===== src/rtl/reorder_buffer_pkg.sv =====
// Shared types for the reorder buffer: entry layout and sizing constants.
package reorder_buffer_pkg;

    localparam int ROB_SIZE  = 8;
    localparam int ROB_IDX_W = $clog2(ROB_SIZE);

    typedef struct packed {
        logic        busy;
        logic        done;
        logic        has_rd;
        logic        is_branch;
        logic        mispredict;
        logic [4:0]  rd;
        logic [31:0] value;
    } rob_entry_t;

endpackage


===== src/rtl/reorder_buffer_if.sv =====
// Reorder buffer bus: allocation, CDB, operand lookup, commit and flush signals.
interface reorder_buffer_if import reorder_buffer_pkg::*; #(
    parameter int SIZE = ROB_SIZE
) ();
    localparam int IW = $clog2(SIZE);

    logic              alloc_valid_in;
    logic [4:0]        alloc_rd_in;
    logic              alloc_has_rd_in;
    logic              alloc_is_branch_in;
    logic              ready_out;
    logic [IW-1:0]     alloc_idx_out;

    logic              cdb_valid_in;
    logic [IW-1:0]     cdb_rob_idx_in;
    logic signed [31:0] cdb_data_in;
    logic              cdb_mispredict_in;

    logic [IW-1:0]     q1_idx_in;
    logic [IW-1:0]     q2_idx_in;
    logic              q1_ready_out;
    logic              q2_ready_out;
    logic [31:0]       q1_data_out;
    logic [31:0]       q2_data_out;

    logic              commit_valid_out;
    logic              commit_we_out;
    logic [4:0]        commit_rd_out;
    logic [31:0]       commit_data_out;
    logic [IW-1:0]     commit_idx_out;

    logic              flush_out;
    logic [4:0]        flush_addrs_out [SIZE];
    logic [IW:0]       count_out;

    modport master (
        output alloc_valid_in, alloc_rd_in, alloc_has_rd_in, alloc_is_branch_in,
        input  ready_out, alloc_idx_out,
        output cdb_valid_in, cdb_rob_idx_in, cdb_data_in, cdb_mispredict_in,
        output q1_idx_in, q2_idx_in,
        input  q1_ready_out, q2_ready_out, q1_data_out, q2_data_out,
        input  commit_valid_out, commit_we_out, commit_rd_out, commit_data_out, commit_idx_out,
        input  flush_out, flush_addrs_out, count_out
    );

    modport slave (
        input  alloc_valid_in, alloc_rd_in, alloc_has_rd_in, alloc_is_branch_in,
        output ready_out, alloc_idx_out,
        input  cdb_valid_in, cdb_rob_idx_in, cdb_data_in, cdb_mispredict_in,
        input  q1_idx_in, q2_idx_in,
        output q1_ready_out, q2_ready_out, q1_data_out, q2_data_out,
        output commit_valid_out, commit_we_out, commit_rd_out, commit_data_out, commit_idx_out,
        output flush_out, flush_addrs_out, count_out
    );

endinterface


===== src/rtl/reorder_buffer.sv =====
// In-order commit reorder buffer with mispredict flush.
// Define ROB_CDB_BYPASS_EN to forward same-cycle CDB results to operand lookups.
module reorder_buffer import reorder_buffer_pkg::*; #(
    parameter int SIZE = ROB_SIZE
) (
    input  logic             clk_in,
    input  logic             rst_in,
    reorder_buffer_if.slave  bus
);
    localparam int IW = $clog2(SIZE);
    localparam int CW = IW + 1;

    rob_entry_t    ent [SIZE];
    logic [IW-1:0] head, tail;
    logic [CW-1:0] count;
    logic          flush;
    logic [4:0]    faddr [SIZE];

    logic       commit_valid, mis_commit, do_alloc, ready;
    rob_entry_t hd;

    assign hd           = ent[head];
    assign commit_valid = hd.busy && hd.done;
    assign mis_commit   = commit_valid && hd.is_branch && hd.mispredict;
    // Full means full this cycle; a commit on the same edge does not open a slot.
    assign ready        = count < CW'(SIZE);
    assign do_alloc     = bus.alloc_valid_in && ready && !mis_commit;

    always_ff @(posedge clk_in or posedge rst_in) begin
        if (rst_in) begin
            for (int i = 0; i < SIZE; i++) begin
                ent[i]   <= '0;
                faddr[i] <= '0;
            end
            head  <= '0;
            tail  <= '0;
            count <= '0;
            flush <= 1'b0;
        end else begin
            flush <= mis_commit;
            if (mis_commit) begin
                // Capture tags still in flight, then drop everything.
                for (int i = 0; i < SIZE; i++) begin
                    faddr[i] <= (ent[i].busy && ent[i].has_rd) ? ent[i].rd : 5'd0;
                    ent[i]   <= '0;
                end
                head  <= '0;
                tail  <= '0;
                count <= '0;
            end else begin
                if (bus.cdb_valid_in && ent[bus.cdb_rob_idx_in].busy) begin
                    ent[bus.cdb_rob_idx_in].done       <= 1'b1;
                    ent[bus.cdb_rob_idx_in].value      <= bus.cdb_data_in;
                    ent[bus.cdb_rob_idx_in].mispredict <= bus.cdb_mispredict_in;
                end
                if (commit_valid) begin
                    ent[head] <= '0;
                    head      <= head + IW'(1);
                end
                // Allocation is last so it wins over a CDB write to the same slot.
                if (do_alloc) begin
                    ent[tail] <= '{busy: 1'b1, done: 1'b0, has_rd: bus.alloc_has_rd_in,
                                   is_branch: bus.alloc_is_branch_in, mispredict: 1'b0,
                                   rd: bus.alloc_rd_in, value: 32'd0};
                    tail      <= tail + IW'(1);
                end
                case ({do_alloc, commit_valid})
                    2'b10:   count <= count + CW'(1);
                    2'b01:   count <= count - CW'(1);
                    default: count <= count;
                endcase
            end
        end
    end

    assign bus.ready_out        = ready;
    assign bus.alloc_idx_out    = tail;
    assign bus.count_out        = count;
    assign bus.commit_valid_out = commit_valid;
    assign bus.commit_we_out    = commit_valid && hd.has_rd && (hd.rd != 5'd0);
    assign bus.commit_rd_out    = hd.rd;
    assign bus.commit_data_out  = hd.value;
    assign bus.commit_idx_out   = head;
    assign bus.flush_out        = flush;

    always_comb begin
        for (int i = 0; i < SIZE; i++) bus.flush_addrs_out[i] = faddr[i];
    end

    always_comb begin
        bus.q1_ready_out = ent[bus.q1_idx_in].busy && ent[bus.q1_idx_in].done;
        bus.q2_ready_out = ent[bus.q2_idx_in].busy && ent[bus.q2_idx_in].done;
        bus.q1_data_out  = bus.q1_ready_out ? ent[bus.q1_idx_in].value : 32'd0;
        bus.q2_data_out  = bus.q2_ready_out ? ent[bus.q2_idx_in].value : 32'd0;
`ifdef ROB_CDB_BYPASS_EN
        if (bus.cdb_valid_in && bus.cdb_rob_idx_in == bus.q1_idx_in && ent[bus.q1_idx_in].busy) begin
            bus.q1_ready_out = 1'b1;
            bus.q1_data_out  = bus.cdb_data_in;
        end
        if (bus.cdb_valid_in && bus.cdb_rob_idx_in == bus.q2_idx_in && ent[bus.q2_idx_in].busy) begin
            bus.q2_ready_out = 1'b1;
            bus.q2_data_out  = bus.cdb_data_in;
        end
`endif
    end

endmodule


===== src/flat_wrapper.sv =====
// flat-port wrapper written by rule: the top's interface ports become plain ports
module reorder_buffer_flat import reorder_buffer_pkg::*;
#(
    parameter int SIZE = ROB_SIZE
)
  (clk_in, rst_in, bus_alloc_valid_in, bus_alloc_rd_in, bus_alloc_has_rd_in, bus_alloc_is_branch_in, bus_ready_out, bus_alloc_idx_out, bus_cdb_valid_in, bus_cdb_rob_idx_in, bus_cdb_data_in, bus_cdb_mispredict_in, bus_q1_idx_in, bus_q2_idx_in, bus_q1_ready_out, bus_q2_ready_out, bus_q1_data_out, bus_q2_data_out, bus_commit_valid_out, bus_commit_we_out, bus_commit_rd_out, bus_commit_data_out, bus_commit_idx_out, bus_flush_out, bus_flush_addrs_out, bus_count_out);
  reorder_buffer_if #(.SIZE(SIZE)) bus_i ();
  input  logic clk_in;
  input  logic rst_in;
  input wire logic [$bits(bus_i.alloc_valid_in)-1:0] bus_alloc_valid_in;
  input wire logic [$bits(bus_i.alloc_rd_in)-1:0] bus_alloc_rd_in;
  input wire logic [$bits(bus_i.alloc_has_rd_in)-1:0] bus_alloc_has_rd_in;
  input wire logic [$bits(bus_i.alloc_is_branch_in)-1:0] bus_alloc_is_branch_in;
  output wire logic [$bits(bus_i.ready_out)-1:0] bus_ready_out;
  output wire logic [$bits(bus_i.alloc_idx_out)-1:0] bus_alloc_idx_out;
  input wire logic [$bits(bus_i.cdb_valid_in)-1:0] bus_cdb_valid_in;
  input wire logic [$bits(bus_i.cdb_rob_idx_in)-1:0] bus_cdb_rob_idx_in;
  input wire logic [$bits(bus_i.cdb_data_in)-1:0] bus_cdb_data_in;
  input wire logic [$bits(bus_i.cdb_mispredict_in)-1:0] bus_cdb_mispredict_in;
  input wire logic [$bits(bus_i.q1_idx_in)-1:0] bus_q1_idx_in;
  input wire logic [$bits(bus_i.q2_idx_in)-1:0] bus_q2_idx_in;
  output wire logic [$bits(bus_i.q1_ready_out)-1:0] bus_q1_ready_out;
  output wire logic [$bits(bus_i.q2_ready_out)-1:0] bus_q2_ready_out;
  output wire logic [$bits(bus_i.q1_data_out)-1:0] bus_q1_data_out;
  output wire logic [$bits(bus_i.q2_data_out)-1:0] bus_q2_data_out;
  output wire logic [$bits(bus_i.commit_valid_out)-1:0] bus_commit_valid_out;
  output wire logic [$bits(bus_i.commit_we_out)-1:0] bus_commit_we_out;
  output wire logic [$bits(bus_i.commit_rd_out)-1:0] bus_commit_rd_out;
  output wire logic [$bits(bus_i.commit_data_out)-1:0] bus_commit_data_out;
  output wire logic [$bits(bus_i.commit_idx_out)-1:0] bus_commit_idx_out;
  output wire logic [$bits(bus_i.flush_out)-1:0] bus_flush_out;
  output wire logic [$bits(bus_i.flush_addrs_out)-1:0] bus_flush_addrs_out;
  output wire logic [$bits(bus_i.count_out)-1:0] bus_count_out;
  assign bus_i.alloc_valid_in = bus_alloc_valid_in;
  assign bus_i.alloc_rd_in = bus_alloc_rd_in;
  assign bus_i.alloc_has_rd_in = bus_alloc_has_rd_in;
  assign bus_i.alloc_is_branch_in = bus_alloc_is_branch_in;
  assign bus_ready_out = bus_i.ready_out;
  assign bus_alloc_idx_out = bus_i.alloc_idx_out;
  assign bus_i.cdb_valid_in = bus_cdb_valid_in;
  assign bus_i.cdb_rob_idx_in = bus_cdb_rob_idx_in;
  assign bus_i.cdb_data_in = bus_cdb_data_in;
  assign bus_i.cdb_mispredict_in = bus_cdb_mispredict_in;
  assign bus_i.q1_idx_in = bus_q1_idx_in;
  assign bus_i.q2_idx_in = bus_q2_idx_in;
  assign bus_q1_ready_out = bus_i.q1_ready_out;
  assign bus_q2_ready_out = bus_i.q2_ready_out;
  assign bus_q1_data_out = bus_i.q1_data_out;
  assign bus_q2_data_out = bus_i.q2_data_out;
  assign bus_commit_valid_out = bus_i.commit_valid_out;
  assign bus_commit_we_out = bus_i.commit_we_out;
  assign bus_commit_rd_out = bus_i.commit_rd_out;
  assign bus_commit_data_out = bus_i.commit_data_out;
  assign bus_commit_idx_out = bus_i.commit_idx_out;
  assign bus_flush_out = bus_i.flush_out;
  assign bus_flush_addrs_out = {>>{bus_i.flush_addrs_out}};
  assign bus_count_out = bus_i.count_out;
  reorder_buffer #(.SIZE(SIZE)) u_core (.clk_in(clk_in), .rst_in(rst_in), .bus(bus_i));
endmodule

===== config.mk =====
export PLATFORM = asap7
export DESIGN_NAME = reorder_buffer_flat
export DESIGN_NICKNAME = d
export VERILOG_FILES = /design/src/rtl/reorder_buffer_pkg.sv /design/src/rtl/reorder_buffer_if.sv /design/src/rtl/reorder_buffer.sv /design/src/flat_wrapper.sv
export SDC_FILE = /design/constraint.sdc
export NUM_CORES = 1
export LEC_CHECK = 0
export ABC_AREA = 1
export BUFFER_PORTS_ARGS = -buffer_cell BUFx4_ASAP7_75t_R
export CAP_MARGIN = 5
export CORE_ASPECT_RATIO = 0.8
export CORE_MARGIN = 1.2
export CORE_UTILIZATION = 45
export CORNER = WC
export DETAILED_ROUTE_END_ITERATION = 7
export GPL_TIMING_DRIVEN = 0
export SLEW_MARGIN = 40
export SYNTH_ARGS = -nofsm -noshare
export SYNTH_HDL_FRONTEND = slang
export SYNTH_SLANG_ARGS = --single-unit

===== constraint.sdc =====
# times in ps, capacitances in fF
create_clock -name clk_in -period 2640 [get_ports clk_in]
set_input_delay 396 -clock clk_in [delete_from_list [all_inputs] [get_ports clk_in]]
set_output_delay 396 -clock clk_in [all_outputs]
set_load 2 [all_outputs]

==> summary.txt, run 1 <==
Status
  • Outcome: finished, final reports clean

Timing
  • RSZ-0062 raised after global routing: no
  • Fin crit share: between 40 and 50%
  • Endpoints failing hold: 0
  • Slew Limit Fails: 0
  • Slew margin rel.: 41.89%
  • Max Clock Skew: roughly 15 ps
  • Fmax: 0.7972 GHz
  • Tmin final: 1254 ps
  • Setup TNS: 0 ps
  • Tightest Pin Transition: 186.0 ps
  • Setup-violating endpoint count in the final report: 0

Global route
  • GRT Util Overall: 17.41%
  • Final global-route overflow total: 0
  • First-pass GRT wire length: 22030 um
  • Largest net degree at the start of global routing: 24
  • Vias in the first global route: just over 30k

Job
  • Max_cap viols: 0

Power and ir drop
  • PwrDens: 482.2 nW/um^2
  • Maximum VDD drop: 0.5508 mV
  • Pleak: 6490 nW

Critical path
  • CP Max Fanout: 10
  • Crit path arrival time: 858 ps
  • Critical Path RT: around 2200 ps
  • Critical Path Source Type: flip-flop
  • R2r setup slk: 1897 ps
  • Crit path kind: flip-flop to primary output
  • Reg2reg start: u_core.bus.commit_idx_out[2]$_DFFE_PP0P_
  • Reg2reg end: u_core.ent[20]$_DFF_PP0_
  • FF-to-FF path depth: 14
  • Crit. End Element: primary output

Placed design
  • I/O Buffers: 199
  • Routability congestion estimate from global placement: 0.6371
  • DP Area: about 470 sq um
  • DP HPWL: 12070 um

Clocking
  • H-tree Lvls: 1
  • Worst-Skew Late Latency: 144 ps
  • Post-CTS setup buffer count: 0
  • Cts repair resizes: 0
  • CTS buffer count: 24
  • TritonCTS Sinks: 387
  • CTS root buf: BUFx8
  • CTS tree: done
  • Clock transition at path regs: 25 ps
  • Clock Tree Buf Depth: 3
  • Number of hold buffers added after CTS: 0

Detailed routing
  • Avg Vias per Cell: 8.681
  • M3 WL post-DR: 6991 um
  • Via count: around 37k
  • Routed Antenna Nets: 0
  • DR iter-0 viols: about 900
  • # DRC: 0
  • Wire length on M2: 5809 um
  • Drt pass-1 iters: 4
  • Final WL: 16300 um
  • WL M4: 3026 um
  • WL/cell: 3.784 um

Floorplan
  • Die area: 1081 sq um
  • Io pins: 210
  • FP Rows: 100
  • DIE WIDTH: 36.45 um
  • Initial Util: 45.52%
  • Core area: 917.1 sq um
  • Die Ht: between 20 and 30 um

Hold path
  • Tightest Hold Check Type: flip-flop to flip-flop
  • Hold path endpoint: u_core.bus.flush_addrs_out[9]$_DFFE_PP0P_
  • Hold Crit Start: u_core.bus.flush_addrs_out[9]$_DFFE_PP0P_
  • Hold path cells: 1

Layout
  • Layout net count: 4092
  • Area of the multi-input gates: roughly 230 sq um
  • Layout cell share with drive strength beyond 1: 23.80%
  • Final Cell Area: about 480 sq um
  • # fillers: 5429
  • Diodes inserted: 0
  • Storage cell area: 146.7 sq um
  • Layout area overhead: 14.56%

Synth
  • Ys flop type: DFFASRHQNx1
  • Gate Count Post-Synth: 3397
  • Yosys warns: 1
  • FF+latch count, synth: between 300 and 400
  • Post-synth cell types: 36
  • Async SR Flop Fraction: between 90% and 100%
  • Syn Std Cell Area: 417.4 sq um
  • Sequential area share after synthesis: 35.14%
  • Syn_area_per_cell: 0.1229 sq um
==> state kept, by name, indices dropped and copies added (netlist names) <==
register	count
u_core.bus.count_out	4
u_core.bus.flush_out	1
u_core.bus.commit_idx_out	3
u_core.bus.flush_addrs_out	40
u_core.ent	336
u_core.bus.alloc_idx_out	3
==> how the worst max path moves through the flow <==
stage | from | endpoint | slack, ps | cells after the start
after floorplan | rst_in | u_core.bus.alloc_idx_out[0]$_DFFE_PP0P_ | 349 | 1
after global placement | rst_in | u_core.ent[18]$_DFF_PP0_ | -423 | 2
after detailed placement | bus_q2_idx_in[2] | bus_q2_data_out[21] | 1426 | 7
after CTS | u_core.bus.commit_idx_out[0]$_DFFE_PP0P_ | bus_commit_data_out[18] | 1392 | 10
after global routing | u_core.bus.commit_idx_out[0]$_DFFE_PP0P_ | bus_commit_data_out[18] | 1368 | 10
final | u_core.bus.commit_idx_out[0]$_DFFE_PP0P_ | bus_commit_data_out[18] | 1386 | 10
==> cells in the final DEF (no fill, tap or decap), drive strengths merged, types with 58 or more instances in the layout <==
master and n:
AO21 711, BUF 555, NOR2 433, DFFASRHQN 387
TIEHI 387, INV 372, AOI21 256, OA21 240
NAND2 205, OAI21 165, AND2 99, AO221 58
==> area by class of cell <==
class / instances / area share [%]
sequential: 387 / 30.68
tap: 251 / 1.530
buffer: 294 / 4.887
inverter: 362 / 3.354
clock buffer: 32 / 1.878
timing repair buffer: 229 / 5.521
clock inverter: 11 / 0.2439
multi-input combinational: 2353 / 48.37
tie: 387 / 3.540
==> stage by stage <==
step / power [mW] / hold slack [ps] / utilization (%) / worst slack, ps / cells
after floorplan: 0.1069 / 79.06 / - / 349.0 / 3783
after global placement: 0.1177 / 81.32 / 50.37 / -422.6 / 4233
after detailed placement: 0.1196 / 81.91 / 51.00 / 1426 / 4259
after CTS: 0.2295 / 81.69 / 52.11 / 1392 / 4302
after global routing: 0.2357 / 83.78 / 52.15 / 1368 / 4306
final: 0.2306 / 81.28 / 52.15 / 1386 / 4306
==> critical path, cell delays in order (launching register included) <==
cell and delay (ps):
DFFASRHQNx1 94, BUFx6f 43, INVx6 22, BUFx12f 34
BUFx2 63, BUFx2 93, BUFx2 98, BUFx2 115
AOI21x1 40, OA22x2 45, BUFx4 42
==> synthesized netlist by cell type, drive strengths merged (2+ instances only) <==
library cell,instances,area [sq um]
AO21,711,62.20
NOR2,433,38.11
DFFASRHQN,387,146.7
INV,362,15.99
BUF,294,23.37
AOI21,256,29.86
OA21,240,24.49
NAND2,205,18.11
OAI21,165,19.25
AND2,99,10.41
AO221,58,8.456
AND3,54,4.724
OR3,46,4.024
OA22,28,4.082
AO32,16,1.866
OA211,12,1.400
NAND3,7,1.123
AO22,5,0.6561
OR2,5,0.4374
AOI22,4,0.5832
OAI22,3,0.4374
AOI221,2,0.4082
XNOR2,2,0.3208
==> metal layers <==
layer,GRT usage (%),part of all wire [%]
M4,9.805,19
M2,42.68,36
M3,31.06,43
M6,0.2779,0.40
M7,0,0
M5,2.710,2.5
==> logic make-up after synthesis <==
family / count (synthesis) / synth area share [%]
AO/OA/AOI/OAI: 1501 / 36.86
XOR/XNOR: 2 / 0.07684
adder cells (fa/ha/maj): 1 / 0.04890
buffers and inverters: 656 / 9.430
flip-flops: 387 / 35.14
other: 1 / 0.01048
AND/OR/NAND/NOR: 849 / 18.43
==> report_power, final <==
group	internal [mW]	switching, mW	total [mW]
Combinational	0.0138	0.0246	0.0439
Clock	0.0580	0.0535	0.112
Sequential	0.0742	0	0.0749
Power figures use the tool's default switching activity.
==> inputs of run 2 (changes only) <==
Clock period 2640 ps to 1295 ps, I/O delays scaled along.
==> summary.txt, run 2 (synthesis gave the netlist of run 1 again) <==
Layout
  • Largest register FFs: 336 (unchanged)
  • Area of the multi-input gates: 231.3 sq um (unchanged)
  • Layout net count: 4088 (-0.098%)
  • # fillers: 5504 (+1.4%)
  • Commonest non-fill, non-tap cells in the layout: 711 x AO21x1, 429 x NOR2x1, 387 x DFFASRHQNx1, 387 x TIEHIx1, 356 x INVx1
  • Commonest non-fill, non-tap cell in the layout: AO21x1
  • Top reg by flops: u_core.ent
  • Diodes inserted: 0 (unchanged)
  • Layout area overhead: 14.55% (about the same)
  • Layout cell share with drive strength beyond 1: 23.76% (-0.038 points)
  • Final Cell Area: 478.2 sq um (about the same)
  • Storage cell area: 146.7 sq um (unchanged)

Critical path
  • R2r setup slk: 564 ps (-1333 ps)
  • Reg2reg start: u_core.bus.commit_idx_out[0]$_DFFE_PP0P_
  • Critical path's top delay family: buffers and inverters
  • CP Max Fanout: 10 (unchanged)
  • CP max-delay cell: BUFx2
  • Worst Path Buf+Inv: 8 (unchanged)
  • Crit path kind: flip-flop to primary output
  • FF-to-FF path depth: 14 (unchanged)
  • Critical path, cell by cell: BUFx6f, INVx6, BUFx12f, BUFx2, BUFx2, BUFx2, BUFx2, AOI21x1, OA22x2, BUFx4
  • CP max stage delay: 112 ps (-3 ps)
  • Critical Path RT: 1101 ps (-1143 ps)
  • Crit path arrival time: 879 ps (+20 ps)
  • Critical Path Source Type: flip-flop
  • Most frequent cell on the critical path: BUFx2
  • Reg2reg end: u_core.ent[258]$_DFF_PP0_
  • Crit. End Element: primary output

Clocking
  • Cts repair resizes: 0 (unchanged)
  • Clock Tree Buf Depth: 3 (unchanged)
  • CTS buffer count: 25 (+4.2%)
  • Post-CTS setup buffer count: 0 (unchanged)
  • CTS tree: done
  • Worst-Skew Late Latency: 152 ps (+8 ps)
  • H-tree Lvls: 1 (unchanged)
  • Number of hold buffers added after CTS: 0 (unchanged)
  • TritonCTS Sinks: 387 (unchanged)
  • CTS root buf: BUFx8
  • Clock transition at path regs: 27 ps (+2 ps)

Floorplan
  • Io pins: 210 (unchanged)
  • FP Rows: 100 (unchanged)
  • Die area: 1081 sq um (unchanged)
  • Core area: 917.1 sq um (unchanged)
  • Die Ht: 29.64 um (unchanged)
  • Initial Util: 45.52% (unchanged)
  • DIE WIDTH: 36.45 um (unchanged)

Detailed routing
  • Via count: 37.36k (-0.062%)
  • Drt pass-1 iters: 4 (unchanged)
  • # DRC: 0 (unchanged)
  • DR iter-0 viols: 899 (-0.33%)
  • WL/cell: 3.789 um (+0.12%)
  • Final WL: 16310 um (about the same)
  • Avg Vias per Cell: 8.680 (about the same)
  • Routed Antenna Nets: 0 (unchanged)

Power and ir drop
  • Maximum VDD drop: 0.9428 mV (+71%)
  • PwrDens: 999.1 nW/um^2 (+110%)
  • Pleak: 6491 nW (about the same)
  • Power, Total: 477.8 uW (+110%)

Global route
  • First-pass GRT wire length: 22060 um (+0.11%)
  • M4 usage: 10.02% (+0.22 points)
  • GR peak layer: M2
  • GRT Util Overall: 17.41% (about the same)
  • Final global-route overflow total: 0 (unchanged)
  • Vias in the first global route: 30.49k (+0.072%)
  • M2 Track Usage GR: 42.80% (+0.12 points)
  • Largest net degree at the start of global routing: 34 (+42%)
  • M3 usage: 30.83% (-0.23 points)

Timing
  • Endpoints failing hold: 0 (unchanged)
  • Tmin final: 1073 ps
  • Max Clock Skew: 20.04 ps (+5.137 ps)
  • RSZ-0062 raised after global routing: no
  • Slew Limit Fails: 0 (unchanged)
  • Fin crit share: 82.86%
  • Tightest Pin Transition: 184.6 ps (-1.386 ps)
  • Fmax: 0.9319 GHz
  • Hold WS: 73.38 ps (-7.898 ps)
  • Slew margin rel.: 42.32% (+0.43 points)
  • Setup-violating endpoint count in the final report: 0 (unchanged)

Placed design
  • I/O Buffers: 199 (unchanged)
  • Routability congestion estimate from global placement: 0.6498 (+2.0%)
  • DP HPWL: 12000 um (-0.57%)
  • DP Area: 466.7 sq um (-0.23%)

Hold path
  • Tightest Hold Check Type: primary input to asynchronous set/reset pin

Job
  • Max_cap viols: 0 (unchanged)

Status
  • Outcome: finished, final reports clean
[run 2: cell types whose count changed in the layout (fill, tap and decap cells not counted), moves of 2 or more]
cell | previous run | this run
BUFx12f | 18 | 3
BUFx16f | 23 | 34
BUFx8 | 4 | 11
INVx3 | 8 | 4
INVx4 | 4 | 1
BUFx12 | 2 | 0
BUFx2 | 255 | 257
[run 2: final cells by class]
cell class                      instances  share of cell area (%)
Clock buffer                           41                   2.165
Tap cell                              251                   1.531
Buffer                                294                   4.887
Inverter                              362                   3.360
Timing Repair Buffer                  224                   5.339
Tie cell                              387                   3.540
Clock inverter                          5                  0.1250
Multi-Input combinational cell       2353                   48.37
Sequential cell                       387                   30.68
[run 2: layer usage]
metal	up-vias	routed length (um)
M1	12250	-
M6	2	19
M2	20850	5801
M7	-	8
M4	381	3121
M5	12	420
M3	3861	6935
[run 2: stage by stage]
| stage | utilization [%] | worst slack (ps) | instances | setup TNS, ps |
|---|---|---|---|---|
| after floorplan | - | 166.4 | 3783 | 0 |
| after global placement | 50.37 | -272.9 | 4233 | -82756 |
| after detailed placement | 50.89 | 400.0 | 4252 | 0 |
| after CTS | 52.08 | 234.7 | 4298 | 0 |
| after global routing | 52.14 | 218.2 | 4304 | 0 |
| final | 52.14 | 222.0 | 4304 | 0 |
[run 2: power breakdown]
| group | switching [mW] | internal, mW | leakage (nW) |
|---|---|---|---|
| registers | 0 | 0.151 | 706 |
| logic | 0.0496 | 0.0278 | 5550 |
| clock network | 0.110 | 0.133 | 230 |
[run 2: worst max-delay path by stage]
| stage | startpoint | endpoint | slack [ps] | depth (start not counted) |
|---|---|---|---|---|
| 2_1_floorplan | rst_in | u_core.bus.alloc_idx_out[0]$_DFFE_PP0P_ | 166 | 1 |
| 3_3_place_gp | rst_in | u_core.ent[102]$_DFF_PP0_ | -273 | 2 |
| 3_5_place_dp | u_core.bus.commit_idx_out[0]$_DFFE_PP0P_ | bus_commit_data_out[20] | 400 | 10 |
| 4_1_cts | u_core.bus.commit_idx_out[0]$_DFFE_PP0P_ | bus_commit_data_out[20] | 235 | 10 |
| 5_1_grt | u_core.bus.commit_idx_out[0]$_DFFE_PP0P_ | bus_commit_data_out[20] | 218 | 10 |
| 6_report | u_core.bus.commit_idx_out[0]$_DFFE_PP0P_ | bus_commit_data_out[20] | 222 | 10 |
